File: config.mk
export PLATFORM = ihp-sg13g2
export DESIGN_NAME = conv_loop_controller
export DESIGN_NICKNAME = d
export VERILOG_FILES = /design/src/rtl/conv_loop_controller.sv
export SDC_FILE = /design/constraint.sdc
export NUM_CORES = 1
export LEC_CHECK = 0
export ABC_AREA = 1
export BUFFER_PORTS_ARGS = -buffer_cell sg13g2_buf_2
export CELL_PAD_IN_SITES_DETAIL_PLACEMENT = 1
export CELL_PAD_IN_SITES_GLOBAL_PLACEMENT = 1
export CORE_MARGIN = 24
export CORE_UTILIZATION = 40
export DETAILED_ROUTE_END_ITERATION = 8
export PLACE_DENSITY = 0.87
export SLEW_MARGIN = 20
export SYNTH_ARGS = -nofsm -noshare
export SYNTH_HDL_FRONTEND = slang
export SYNTH_SLANG_ARGS = --single-unit
File: constraint.sdc
create_clock -name clk -period 1.4 [get_ports clk]
set_input_delay 0.28 -clock clk [delete_from_list [all_inputs] [get_ports clk]]
set_output_delay 0.28 -clock clk [all_outputs]
set_load 0.05 [all_outputs]
File: src/rtl/conv_loop_controller.sv
// -----------------------------------------------------------------------------
// conv_loop_controller
//
// Loop sequencer for one convolution layer. After start it walks the six loop
// indices (outermost to innermost: j, k, i, m, n, l), issuing one
// multiply-accumulate term per cycle to addr_generator. It flags
// out-of-image taps through pad_zero and strobes en_save once each output
// pixel's accumulation has travelled through the MAC pipeline.
//
// Ports
//   clk       in   1  clock, all state on rising edge
//   reset     in   1  asynchronous, active-low reset
//   start     in   1  begin a layer; only sampled in IDLE
//   stall     in   1  freeze the index walk this cycle (back-pressure)
//   enable    out  1  indices valid this cycle (addr_generator.enable)
//   en_save   out  1  one-cycle strobe: output pixel accumulation complete
//   i,j,k     out  8  output channel, output row, output column
//   m,n       out  8  kernel row, kernel column
//   l         out  8  input channel
//   pad_zero  out  1  registered; one cycle after the enable it refers to
//   busy      out  1  high from the cycle after start is accepted until done
//   done      out  1  one-cycle pulse at layer end
// -----------------------------------------------------------------------------
module conv_loop_controller #(
    parameter int CONV_DIM_IMG    = 32,
    parameter int CONV_DIM_KERNEL = 5,
    parameter int CONV_DIM_CH     = 3,
    parameter int CONV_OUT_CH     = 32,
    parameter int CONV_DIM_OUT    = 32,
    parameter int STRIDE          = 1,
    parameter int PADDING         = 2,
    parameter int SAVE_LAT        = 3
) (
    input  logic       clk,
    input  logic       reset,
    input  logic       start,
    input  logic       stall,
    output logic       enable,
    output logic       en_save,
    output logic [7:0] i,
    output logic [7:0] j,
    output logic [7:0] k,
    output logic [7:0] m,
    output logic [7:0] n,
    output logic [7:0] l,
    output logic       pad_zero,
    output logic       busy,
    output logic       done
);

    localparam logic [7:0] L_MAX = 8'(CONV_DIM_CH - 1);
    localparam logic [7:0] N_MAX = 8'(CONV_DIM_KERNEL - 1);
    localparam logic [7:0] M_MAX = 8'(CONV_DIM_KERNEL - 1);
    localparam logic [7:0] I_MAX = 8'(CONV_OUT_CH - 1);
    localparam logic [7:0] K_MAX = 8'(CONV_DIM_OUT - 1);
    localparam logic [7:0] J_MAX = 8'(CONV_DIM_OUT - 1);

    // Drain counter only needs to reach SAVE_LAT-1.
    localparam int DW = (SAVE_LAT > 1) ? $clog2(SAVE_LAT) : 1;
    localparam logic [DW-1:0] DRAIN_LAST = DW'(SAVE_LAT - 1);

    localparam logic signed [9:0] IMG_S = 10'(CONV_DIM_IMG);

    typedef enum logic [1:0] {
        IDLE  = 2'd0,
        RUN   = 2'd1,
        DRAIN = 2'd2,
        DONE  = 2'd3
    } state_t;

    state_t state, state_next;

    logic [DW-1:0]       drain_cnt;
    logic [SAVE_LAT-1:0] save_dly;

    logic       pixel_last;
    logic       last_term;
    logic       push;
    logic [7:0] i_nx, j_nx, k_nx, m_nx, n_nx, l_nx;

    logic signed [9:0] row;
    logic signed [9:0] col;
    logic              out_of_image;

    assign pixel_last = (m == M_MAX) && (n == N_MAX) && (l == L_MAX);
    assign last_term  = pixel_last && (i == I_MAX) && (j == J_MAX) && (k == K_MAX);

    // ------------------------------------------------------------------
    // FSM: state register
    // ------------------------------------------------------------------
    always_ff @(posedge clk or negedge reset) begin
        if (!reset) begin
            state <= IDLE;
        end else begin
            state <= state_next;
        end
    end

    // ------------------------------------------------------------------
    // FSM: next state and enable
    // ------------------------------------------------------------------
    always_comb begin
        state_next = state;
        enable     = 1'b0;
        case (state)
            IDLE: begin
                if (start) state_next = RUN;
            end
            RUN: begin
                enable = ~stall;
                if (!stall && last_term) state_next = DRAIN;
            end
            DRAIN: begin
                // Last en_save leaves the delay line in the final DRAIN cycle.
                if (drain_cnt == DRAIN_LAST) state_next = DONE;
            end
            DONE: begin
                state_next = IDLE;
            end
            default: state_next = IDLE;
        endcase
    end

    assign busy = (state == RUN) || (state == DRAIN);
    assign done = (state == DONE);

    always_ff @(posedge clk or negedge reset) begin
        if (!reset) begin
            drain_cnt <= '0;
        end else if (state == DRAIN) begin
            drain_cnt <= drain_cnt + 1'b1;
        end else begin
            drain_cnt <= '0;
        end
    end

    // ------------------------------------------------------------------
    // Index walk: l fastest, carries ripple l -> n -> m -> i -> k -> j
    // ------------------------------------------------------------------
    always_comb begin
        i_nx = i;
        j_nx = j;
        k_nx = k;
        m_nx = m;
        n_nx = n;
        l_nx = l + 8'd1;
        if (l == L_MAX) begin
            l_nx = 8'd0;
            n_nx = n + 8'd1;
            if (n == N_MAX) begin
                n_nx = 8'd0;
                m_nx = m + 8'd1;
                if (m == M_MAX) begin
                    m_nx = 8'd0;
                    i_nx = i + 8'd1;
                    if (i == I_MAX) begin
                        i_nx = 8'd0;
                        k_nx = k + 8'd1;
                        if (k == K_MAX) begin
                            k_nx = 8'd0;
                            j_nx = j + 8'd1;
                        end
                    end
                end
            end
        end
    end

    // The final term does not advance, so the indices rest at their maxima
    // until the next start reloads them.
    always_ff @(posedge clk or negedge reset) begin
        if (!reset) begin
            i <= '0;
            j <= '0;
            k <= '0;
            m <= '0;
            n <= '0;
            l <= '0;
        end else if (state == IDLE && start) begin
            i <= '0;
            j <= '0;
            k <= '0;
            m <= '0;
            n <= '0;
            l <= '0;
        end else if (enable && !last_term) begin
            i <= i_nx;
            j <= j_nx;
            k <= k_nx;
            m <= m_nx;
            n <= n_nx;
            l <= l_nx;
        end
    end

    // ------------------------------------------------------------------
    // Padding detection: tap position in the (unpadded) input image
    // ------------------------------------------------------------------
    assign row = 10'(STRIDE * int'(j) + int'(m) - PADDING);
    assign col = 10'(STRIDE * int'(k) + int'(n) - PADDING);
    assign out_of_image = (row < 10'sd0) || (row >= IMG_S) ||
                          (col < 10'sd0) || (col >= IMG_S);

    always_ff @(posedge clk or negedge reset) begin
        if (!reset) begin
            pad_zero <= 1'b0;
        end else if (enable) begin
            pad_zero <= out_of_image;
        end
    end

    // ------------------------------------------------------------------
    // en_save delay line: shifts every cycle, regardless of stall
    // ------------------------------------------------------------------
    assign push = enable && pixel_last;

    always_ff @(posedge clk or negedge reset) begin
        if (!reset) begin
            save_dly <= '0;
        end else begin
            save_dly[0] <= push;
            for (int s = 1; s < SAVE_LAT; s++) begin
                save_dly[s] <= save_dly[s-1];
            end
        end
    end

    assign en_save = save_dly[SAVE_LAT-1];

endmodule
* Word-level counts from Yosys, hierarchy flattened
Index checks and enable logic that the tools add are counted.
** Storage, ports and cells
- Output and inout port bits :: 53
- Flip-flop bits (word level) :: 56
** Operators by class
- Order comparisons :: 4
- Multiplexer cells :: 38
- Equal/unequal tests :: 13
- Add/subtract/negate cells :: 11
- Reduce and logical (&&, ||, !) cells :: 28
- Bitwise logic cells :: 1
** Operator list (count)
- 8-bit two-way mux :: 32
- 8-bit by 1-bit adder with 8-bit output, second input constant :: 6
- 8-bit by 5-bit equality test with 1-bit output, second input constant :: 3
- 10-bit by 7-bit greater-or-equal comparator with 1-bit output, second input constant :: 2
- 10-bit by 1-bit less-than comparator with 1-bit output, second input constant :: 2
- 9-bit by 2-bit subtractor with 10-bit output, second input constant :: 2
- 8-bit by 8-bit adder with 9-bit output :: 2
- 8-bit by 3-bit equality test with 1-bit output, second input constant :: 2
- 2-bit nonzero test :: 6
- 1-bit logical AND :: 9
- 8-bit by 2-bit equality test with 1-bit output, second input constant :: 1
- 2-bit two-way mux :: 4
- 2-bit case mux with 4 select lines :: 1
- 2-bit equality test, second input constant :: 3
- 2-bit inequality test, second input constant :: 3
- 3-bit AND reduction :: 2
- 6-bit AND reduction :: 1
- 5-bit AND reduction :: 1
- 1-bit logical OR :: 4
- 4-bit AND reduction :: 1
- 2-bit by 1-bit adder with 2-bit output, second input constant :: 1
- 2-bit by 1-bit equality test with 1-bit output, second input constant :: 1
- 1-bit zero test :: 2
- 2-bit zero test :: 1
- other kinds (3) :: 3

* Longest topological paths before layout
Gate-level depths: netlist (run 1).
- Depth after elaboration :: 10
- Gate-level depth with buffers :: 17

* Least setup slack after synthesis (run 1)
No wires, ideal clock.
- Path kind :: register -> register
- Start point :: reg i[0]
- End point :: reg k[2]
- Buffers on the path :: 3
- Data arrival time :: 1.570 ns
- Setup time :: 0.128 ns
- Slack :: -0.298 ns
- Cell stages (with the launch flop) :: 16
- Data required time :: 1.272 ns
- Path through :: dfrbpq_1 > nand3_1 > nor2_2 > nand2_2 > nor3_2 > nand2_2 > nand2_2 > nand2_2 > nand3_1 > buf_2 > nor2_2 > buf_8 > nand2_2 > buf_8 > nand2_2 > o21ai_1
** Between the ends
- Cells in the longest elaborated chain, start to end :: 8
- Elaborated cells between the ends (all ways) :: 9
** RTL lines
- start: declaration :: RTL line 40 : output logic [7:0] i,
- start signal: assignment :: RTL line 187 : i <= i_nx;
- 8-bit by 5-bit equality test with 1-bit output (*) :: RTL line 86, 156
- 1-bit logical AND (3 in a row) :: RTL line 86 : assign last_term = pixel_last && (i == I_MAX) && (j == J_MAX) && (k == K_MAX);
- 1-bit zero test :: RTL line 186 : end else if (enable && !last_term) begin
- 1-bit logical AND :: RTL line 186
- 2-bit nonzero test (no source line)
- 5-bit AND reduction (no source line) (*)
- end signal: assignment :: RTL line 189 : k <= k_nx;
- end: declaration :: RTL line 42 : output logic [7:0] k,
Every way passes the cells marked *; elsewhere a longest branch is shown, timed or not.
A chain may end at the register's enable or synchronous reset.

* Worst setup path in the final report (run 1)
- Start point :: reg m[2]
- End point :: reg m[6]
** Between the ends
- Cells in the longest elaborated chain, start to end :: 10
- Elaborated cells between the ends (all ways) :: 16
** RTL lines
- start: declaration :: RTL line 43 : output logic [7:0] m,
- start signal: assignment :: RTL line 190 : m <= m_nx;
- branches (longest 10 deep; another with 8-bit by 1-bit adder with 8-bit output)
Parallel ways; which one is timed is not known. The select of a mux whose other input is x is not followed.

==> results.cfg, run 1 <==
[outcome]
status = finished with violations
violations = negative setup slack

[worst_hold_path]
hold_start = save_dly[1]$_DFF_PN0_
hold_class = flip-flop to flip-flop
whs_path_depth = 0

[critical_path]
cp_top_family = simple AND/OR/NAND/NOR gates
critical_path_class = flip-flop to flip-flop
cp-end-kind = flip-flop
r2r-start = m[2]$_DFFE_PN0P_
cp.depth = 15
crit_chain = inv_2, nor2_2, nand2_2, nor2_2, nand3_1, nor2_2, nand2_2, nand2_2, nand2_2, nand3_1, buf_2, buf_8, buf_1, a21oi_1, nor2_1
crit_arrival_ns = 1.63
crit_top_cell = nand2_2
max_stage_delay_ns = 0.21
cp-start-kind = flip-flop
required_ns = 1.52
critPathBufInv = 4
worst_path_max_delay_cell = dfrbpq_2
reg2reg_depth = 15
cp_max_fo = 3
startpoint = m[2]$_DFFE_PN0P_

[timing]
rsz0062_at_grt = true
period_needed_ns = 1.507
fanout_violations = 0
fin_ws_ns = -0.1067
fmax_ghz = 0.6637
drv_slew = 0
whs_ns = 0.1942
finClkSkew_ns = 0.006821
finalSetupViolCount = 42
fin_crit_sh_pct = 107.6
hold_viol = 0
max-slew-margin-rel_pct = 91.12
worstMarginPinSlew_ns = 0.2226

[floorplan]
die_width_microns = 173.1
pin_count = 57
tap_cells = 0
coreArea_sq_um = 15100
fp.dieH_microns = 173.1
initial_core_util_pct = 41.45
rows = 32
die_area_sq_um = 29960

[clock_tree]
cts_buffer_depth = 2
cts_tree = done
clk_pin_slew_ns = 0.06
cts_buffers = 9
cts_max_level = 3
cts.sinks = 56
cts_hold_buf = 0
cts_root_buf = buf_4
insertion_delay_ns = 0.25

[place]
io_buffers = 56
dpl_cell_area_sq_um = 7490
dp.cells = 624
place_hpwl_microns = 12560
gp_congestion = 0.4868

[detailed_routing]
viasPerCell = 5.888
final_antenna_net_count = 0
vias = 3886
drt-pass1-iter-count = 4
wl_per_cell_microns = 27.48
drt_wl_total_microns = 18140
drc_errors = 0
drt_iter0_markers = 291

[logic_synthesis]
avgSynthCellArea_sq_um = 13.23
yosys_warnings = 1
netlist_area_sq_um = 6258
yosysUniqueCellTypes = 26
yosys.area.top_type = dfrbpq_1
synth_seq_cells = 56
synth_cells = 473
synthTopCellsByArea = dfrbpq_1 44%, nand2_1 10%, nor2_1 8.7%
synthMostInstantiatedCell = nand2_1
synthTopCellsByCount = 87 x nand2_1, 75 x nor2_1, 56 x dfrbpq_1
yosys.area.top_type_share_pct = 43.84
synth_fp_nets = 477
ys_seq_area_share_pct = 43.84
synth-main-ff-cell = dfrbpq_1

[grt]
grt_pass1_wl_microns = 25980
grt_pass1_vias = 3804
grt.overflow.total = 0
grt_usage_pct = 7.388
grt_antenna_before_repair = 0
grt_max_degree = 9

[power_and_ir_drop]
ir_worst_vdd_mv = 11.07
power_uw = 6139
p_per_area_nw_per_um2 = 752.0
leakagePower_uw = 0.4000

[job]
cap_violations = 0

[cells_and_area]
fin_cells = 660
antenna_cells = 0
final_util_pct = 54.07
drive_above_1_share_pct = 27.73
design_area_sq_um = 8163
nets = 660
syn_to_final_growth_pct = 30.44
-- worst paths after layout --
check	slack, ns	end
max	-0.11	m[6]$_DFFE_PN0P_
min	0.19	save_dly[2]$_DFF_PN0_
max reg2reg	-0.11	m[6]$_DFFE_PN0P_
min reg2reg	0.19	save_dly[2]$_DFF_PN0_
max in group asynchronous	0.69	j[4]$_DFFE_PN0P_
min in group asynchronous	0.26	state[1]$_DFFE_PN0P_
-- placed cells by master, fill, tap and decap left out, types with 17 or more instances in the layout --
cell      count
buf_1        94
buf_2        86
nand2_1      68
nor2_1       64
inv_1        44
dfrbpq_1     44
o21ai_1      31
nand3_1      29
nand2_2      28
a21oi_1      25
nor3_1       22
xnor2_1      17
-- power by group --
| part | internal (uW) | switching [uW] |
|---|---|---|
| combinational | 916 | 1810 |
| sequential | 2610 | 139 |
| clock | 286 | 378 |
-- state kept, by name (all words and copies together) (netlist names) --
signal,count
i,8
j,8
k,8
l,8
m,8
n,8
save_dly,3
drain_cnt,2
state,2
pad_zero,1
-- cell families after synthesis --
family / after synthesis / synth area share [%]
flip-flops: 56 / 43.84
AND/OR/NAND/NOR: 268 / 35.02
XOR/XNOR: 22 / 5.103
buffers and inverters: 68 / 7.422
AO/OA/AOI/OAI: 59 / 8.611
-- repair_timing --
item / 4_1_cts / 5_1_grt
setup buffers: 10 / 15
resized for setup: 25 / 60
setup endpoints to repair: 40 / 49
pin swaps: 18 / 16
cloned: 0 / 0
-- stage by stage --
step / TNS, ns / setup slack [ns]
2_1_floorplan: -3.657 / -0.1769
3_3_place_gp: -0.4933 / -0.07098
3_5_place_dp: -2.693 / -0.1685
4_1_cts: -0.2503 / -0.02863
5_1_grt: -6.137 / -0.1937
6_report: -2.161 / -0.1067
-- metal layers --
| layer | track usage, % | wire [microns] |
|---|---|---|
| Metal2 | 20.25 | 10010 |
| Metal4 | 0.1019 | 1271 |
| Metal3 | 10.31 | 6848 |
| Metal5 | 0 | 11 |
-- layout make-up --
cell class              instances  area (sq um)
multi-input cells             349          3211
flip-flops and latches         56          2765
fillers                      1112          6933
repair buffers                188          1704
clock buffers                  15         174.2
inverters                      52         308.4
-- worst reg2reg max path: stages, from the launching register on --
cell and delay [ns]:
dfrbpq_2 0.21, inv_2 0.04, nor2_2 0.06, nand2_2 0.06
nor2_2 0.10, nand3_1 0.15, nor2_2 0.09, nand2_2 0.07
nand2_2 0.05, nand2_2 0.05, nand3_1 0.08, buf_2 0.12
buf_8 0.09, buf_1 0.07, a21oi_1 0.05, nor2_1 0.11
Power figures use the tool's default switching activity.
==> run 2: changes to the inputs <==
CORE_UTILIZATION = 41   (was 40)
CTS_BUF_LIST = sg13g2_buf_8   (was default)
PLACE_DENSITY = 0.89   (was 0.87)
==> results.cfg, run 2 (same netlist as run 1, synthesis figures left out) <==
[outcome]
status = finished with violations
violations = negative setup slack

[clock_tree]
cts.sinks = 56
cts_tree = done
clk_pin_slew_ns = 0.04
cts_buffers = 9
insertion_delay_ns = 0.19
cts_root_buf = buf_8
cts_hold_buf = 0
cts_buffer_depth = 2
cts_max_level = 3

[grt]
top_usage_layer = Metal2
use_metal4_pct = 0.8948
grt_max_degree = 9
grt_pass1_wl_microns = 30030
grt.overflow.total = 0
use_metal2_pct = 27.32
grt_antenna_before_repair = 0
use_metal3_pct = 10.76
grt_pass1_vias = 4044
grt_usage_pct = 9.227

[detailed_routing]
vias = 4308
wl_per_cell_microns = 33.17
viasPerCell = 6.411
drt_wl_total_microns = 22290
drt-pass1-iter-count = 4
drc_errors = 0
final_antenna_net_count = 0
drt_iter0_markers = 405

[floorplan]
rows = 32
coreArea_sq_um = 14920
die_area_sq_um = 29430
fp.dieH_microns = 171.5
die_width_microns = 171.5
initial_core_util_pct = 41.94
pin_count = 57
tap_cells = 0

[cells_and_area]
drive_above_1_share_pct = 36.76
mostFrequentLayoutCells = 92 x buf_1, 82 x buf_2, 55 x nand2_1
num-fill-cells = 1086
nets = 671
design_area_sq_um = 8849
antenna_cells = 0
syn_to_final_growth_pct = 41.40
final_common_cell = buf_1

[place]
place_hpwl_microns = 12610
gp_congestion = 0.4735
io_buffers = 56
dp_worst_setup_slack_ns = -0.1201
dpl_cell_area_sq_um = 7430

[timing]
drv_slew = 0
max-slew-margin-rel_pct = 90.51
setup_tns_ns = -8.572
finClkSkew_ns = 0.01023
whs_ns = 0.2016
fin_ws_ns = -0.2931
period_needed_ns = 1.693
fin_crit_sh_pct = 120.9
finalSetupViolCount = 49
rsz0062_at_grt = true
fanout_violations = 0
fmax_ghz = 0.5906
worstMarginPinSlew_ns = 0.2380
hold_viol = 0

[power_and_ir_drop]
leakagePower_uw = 0.3561
p_per_area_nw_per_um2 = 773.3
ir_worst_vdd_mv = 14.13

[critical_path]
crit_arrival_ns = 1.75
r2r-start = m[2]$_DFFE_PN0P_
required_ns = 1.45
r2r_end = n[3]$_DFFE_PN0P_
cp-end-kind = flip-flop
cp-start-kind = flip-flop
reg2reg_slack_ns = -0.29
cp_max_fo = 7
critical_path_class = flip-flop to flip-flop
reg2reg_depth = 15

[job]
cap_violations = 0

[worst_hold_path]
hold_path_end = save_dly[2]$_DFF_PN0_
whs_path_depth = 0
hold_class = flip-flop to flip-flop
hold_start = save_dly[1]$_DFF_PN0_
-- run 2: changes by cell type in the layout (fill, tap and decap cells not counted), moves of 6 or more --
cell / previous run / this run
nor2_1: 64 / 45
nor2_2: 14 / 33
buf_8: 9 / 25
nand2_1: 68 / 55
nand2_2: 28 / 41
a21oi_1: 25 / 15
a21oi_2: 2 / 12
buf_4: 14 / 4
nor3_1: 22 / 16
nor3_2: 7 / 13
-- run 2: worst max-delay path by stage --
stage	start	endpoint	slack, ns	cells after the start
2_1_floorplan	stall	j[5]$_DFFE_PN0P_	-0.18	11
3_3_place_gp	start	j[7]$_DFFE_PN0P_	-0.11	9
3_5_place_dp	l[1]$_DFFE_PN0P_	m[2]$_DFFE_PN0P_	-0.12	14
4_1_cts	l[1]$_DFFE_PN0P_	save_dly[0]$_DFF_PN0_	-0.09	18
5_1_grt	l[7]$_DFFE_PN0P_	m[7]$_DFFE_PN0P_	-0.37	14
6_report	m[2]$_DFFE_PN0P_	n[3]$_DFFE_PN0P_	-0.29	15
-- run 2: routing by layer --
metal,up-vias,part of all wire (%),wire [microns]
Metal3,278,33,7358
Metal1,1942,-,-
Metal5,-,0,0
Metal4,0,10,2253
Metal2,2088,57,12680
-- run 2: critical path: stages, from the launching register on --
cell and delay (ns):
dfrbpq_2 0.19, inv_2 0.04, nor2_2 0.07, nand2_2 0.07, nor2_2 0.09, nand3_1 0.20, nor2_2 0.10, nand2_2 0.09
nand2_2 0.07, nand2_2 0.06, buf_2 0.09, buf_8 0.08, nand2_2 0.08, buf_8 0.11, o21ai_1 0.12, nor2_1 0.11
-- run 2: timing repair --
item                       4_1_cts  5_1_grt
resized for setup               71       94
cloned                           0        0
setup endpoints to repair       45       52
pin swaps                       17       32
setup buffers                   34       33
-- run 2: layout make-up --
class                      count  area [sq um]  share of cell area (%)
sequential                    56          2774                   31.35
multi-input combinational    349          3429                   38.75
timing repair buffer         199          2074                   23.44
clock inverter                 7         38.10                  0.4306
inverter                      52         321.1                   3.629
clock buffer                   9         212.3                   2.399
-- run 2: power breakdown --
group          internal [uW]  total (uW)  switching, uW
logic                   1050        3100           2050
clock network            490         947            456
registers               2630        2800            169
-- run 2: per-stage QoR --
step	utilization (%)	total power, uW	std cells
floorplan	-	4371	473
global placement	49.79	5102	612
detailed placement	49.79	5241	612
CTS	55.25	6335	656
global route	59.30	7143	672
finish	59.30	6843	672
==> run 3: changes to the inputs <==
CELL_PAD_IN_SITES_DETAIL_PLACEMENT = default   (was 1)
CELL_PAD_IN_SITES_GLOBAL_PLACEMENT = default   (was 1)
CORE_UTILIZATION = 53   (was 41)
PLACE_DENSITY = 0.88   (was 0.89)
==> results.cfg, run 3 (same netlist as run 1, synthesis figures left out) <==
[timing]
finClkSkew_ns = 0.005056
fin_crit_sh_pct = 106.4
period_needed_ns = 1.489
fmax_ghz = 0.6715
fanout_violations = 0
worstMarginPinSlew_ns = 0.2309
hold_viol = 0
finalSetupViolCount = 31
fin_ws_ns = -0.08918
max-slew-margin-rel_pct = 90.79
drv_slew = 0
rsz0062_at_grt = true

[clock_tree]
cts.sinks = 56
cts_buffer_depth = 2
cts_tree = done
clk_pin_slew_ns = 0.04
insertion_delay_ns = 0.18
cts_buffers = 9
cts_hold_buf = 0
cts_root_buf = buf_8
cts_max_level = 3

[detailed_routing]
drt_iter0_markers = 252
vias = 3742
wirelength_metal2_microns = 8143
drc_errors = 0
final_antenna_net_count = 0
drt-pass1-iter-count = 4
viasPerCell = 5.775
drt_wl_total_microns = 15170
metal4_length_microns = 1084
wl_per_cell_microns = 23.42
wl_metal3_microns = 5946

[floorplan]
coreArea_sq_um = 11480
fp.dieH_microns = 156.7
initial_core_util_pct = 54.50
tap_cells = 0
pin_count = 57
die_width_microns = 156.7
die_area_sq_um = 24540
rows = 28

[critical_path]
crit_arrival_ns = 1.53
crit_chain = nor2_1, nand2_1, nor2_2, nand3_1, nor2_2, nand2_2, nand2_2, nand2_2, nand3_1, nor2_2, buf_8, buf_8, a21oi_2, a21oi_1
critPathBufInv = 2
reg2reg_slack_ns = -0.09
reg2reg_depth = 14
worst_path_max_delay_cell = dfrbpq_1
cp_top_family = simple AND/OR/NAND/NOR gates
cp.depth = 14
cp-start-kind = flip-flop
max_stage_delay_ns = 0.19
cp_max_fo = 8
required_ns = 1.44
cp-end-kind = flip-flop
critical_path_class = flip-flop to flip-flop

[worst_hold_path]
whs_path_depth = 0
hold_class = flip-flop to flip-flop

[cells_and_area]
drive_above_1_share_pct = 25.93
nets = 647
final_common_cell = buf_1
syn_to_final_growth_pct = 30.30
antenna_cells = 0
design_area_sq_um = 8154
mostFrequentLayoutCells = 98 x buf_1, 64 x nor2_1, 63 x buf_2

[grt]
grt_usage_pct = 8.014
grt_max_degree = 9
grt_pass1_vias = 3541
grt_pass1_wl_microns = 22540
grt.overflow.total = 0
grt_antenna_before_repair = 0

[place]
dp_worst_setup_slack_ns = -0.1908
place_hpwl_microns = 11290
gp_congestion = 0.4823
dpl_cell_area_sq_um = 7463
io_buffers = 56

[job]
cap_violations = 0

[outcome]
violations = negative setup slack
status = finished with violations

[power_and_ir_drop]
power_uw = 6280
p_per_area_nw_per_um2 = 770.2
ir_worst_vdd_mv = 14.61
leakagePower_uw = 0.2649
run 3: final timing paths:
kind	from	to
max	m[5]$_DFFE_PN0P_	i[0]$_DFFE_PN0P_
min	save_dly[1]$_DFF_PN0_	save_dly[2]$_DFF_PN0_
max reg2reg	m[5]$_DFFE_PN0P_	i[0]$_DFFE_PN0P_
min reg2reg	save_dly[1]$_DFF_PN0_	save_dly[2]$_DFF_PN0_
max in group asynchronous	reset	n[3]$_DFFE_PN0P_
min in group asynchronous	reset	m[6]$_DFFE_PN0P_
run 3: final cells by class:
class | count | area, sq um
Clock buffer | 9 | 212.3
Clock inverter | 7 | 38.10
Fill cell | 537 | 3328
Inverter | 52 | 297.6
Multi-Input combinational cell | 349 | 3257
Sequential cell | 56 | 2763
Timing Repair Buffer | 175 | 1586
run 3: stage by stage:
step           instances  utilization, %  TNS [ns]  hold WS [ns]
2_1_floorplan        473               -    -3.657        0.1836
3_3_place_gp         621           65.00   -0.8899        0.1847
3_5_place_dp         621           65.00    -3.943        0.1863
4_1_cts              642           68.17         0        0.1994
5_1_grt              648           71.02    -5.889        0.2029
6_report             648           71.02    -1.015        0.1958
run 3: power breakdown:
part	internal [uW]	total, uW	switching (uW)
clock network	489	905	415
registers	2620	2750	128
logic	875	2630	1750
total	3990	6280	2290
run 3: timing repair:
item                                    4_1_cts  5_1_grt
resized for setup                            18       60
setup buffers                                 7        6
pin swaps                                     5       15
endpoints found under the hold margin         0        0
endpoints found under the setup margin       39       43
run 3: per-layer routing:
metal   vias to the layer above  share of wire, %  track usage [%]
Metal1                     1901                 -                -
Metal2                     1672                54            21.41
Metal3                      169                39            11.62
Metal4                        0               7.1           0.1873
Metal5                        -                 0                0
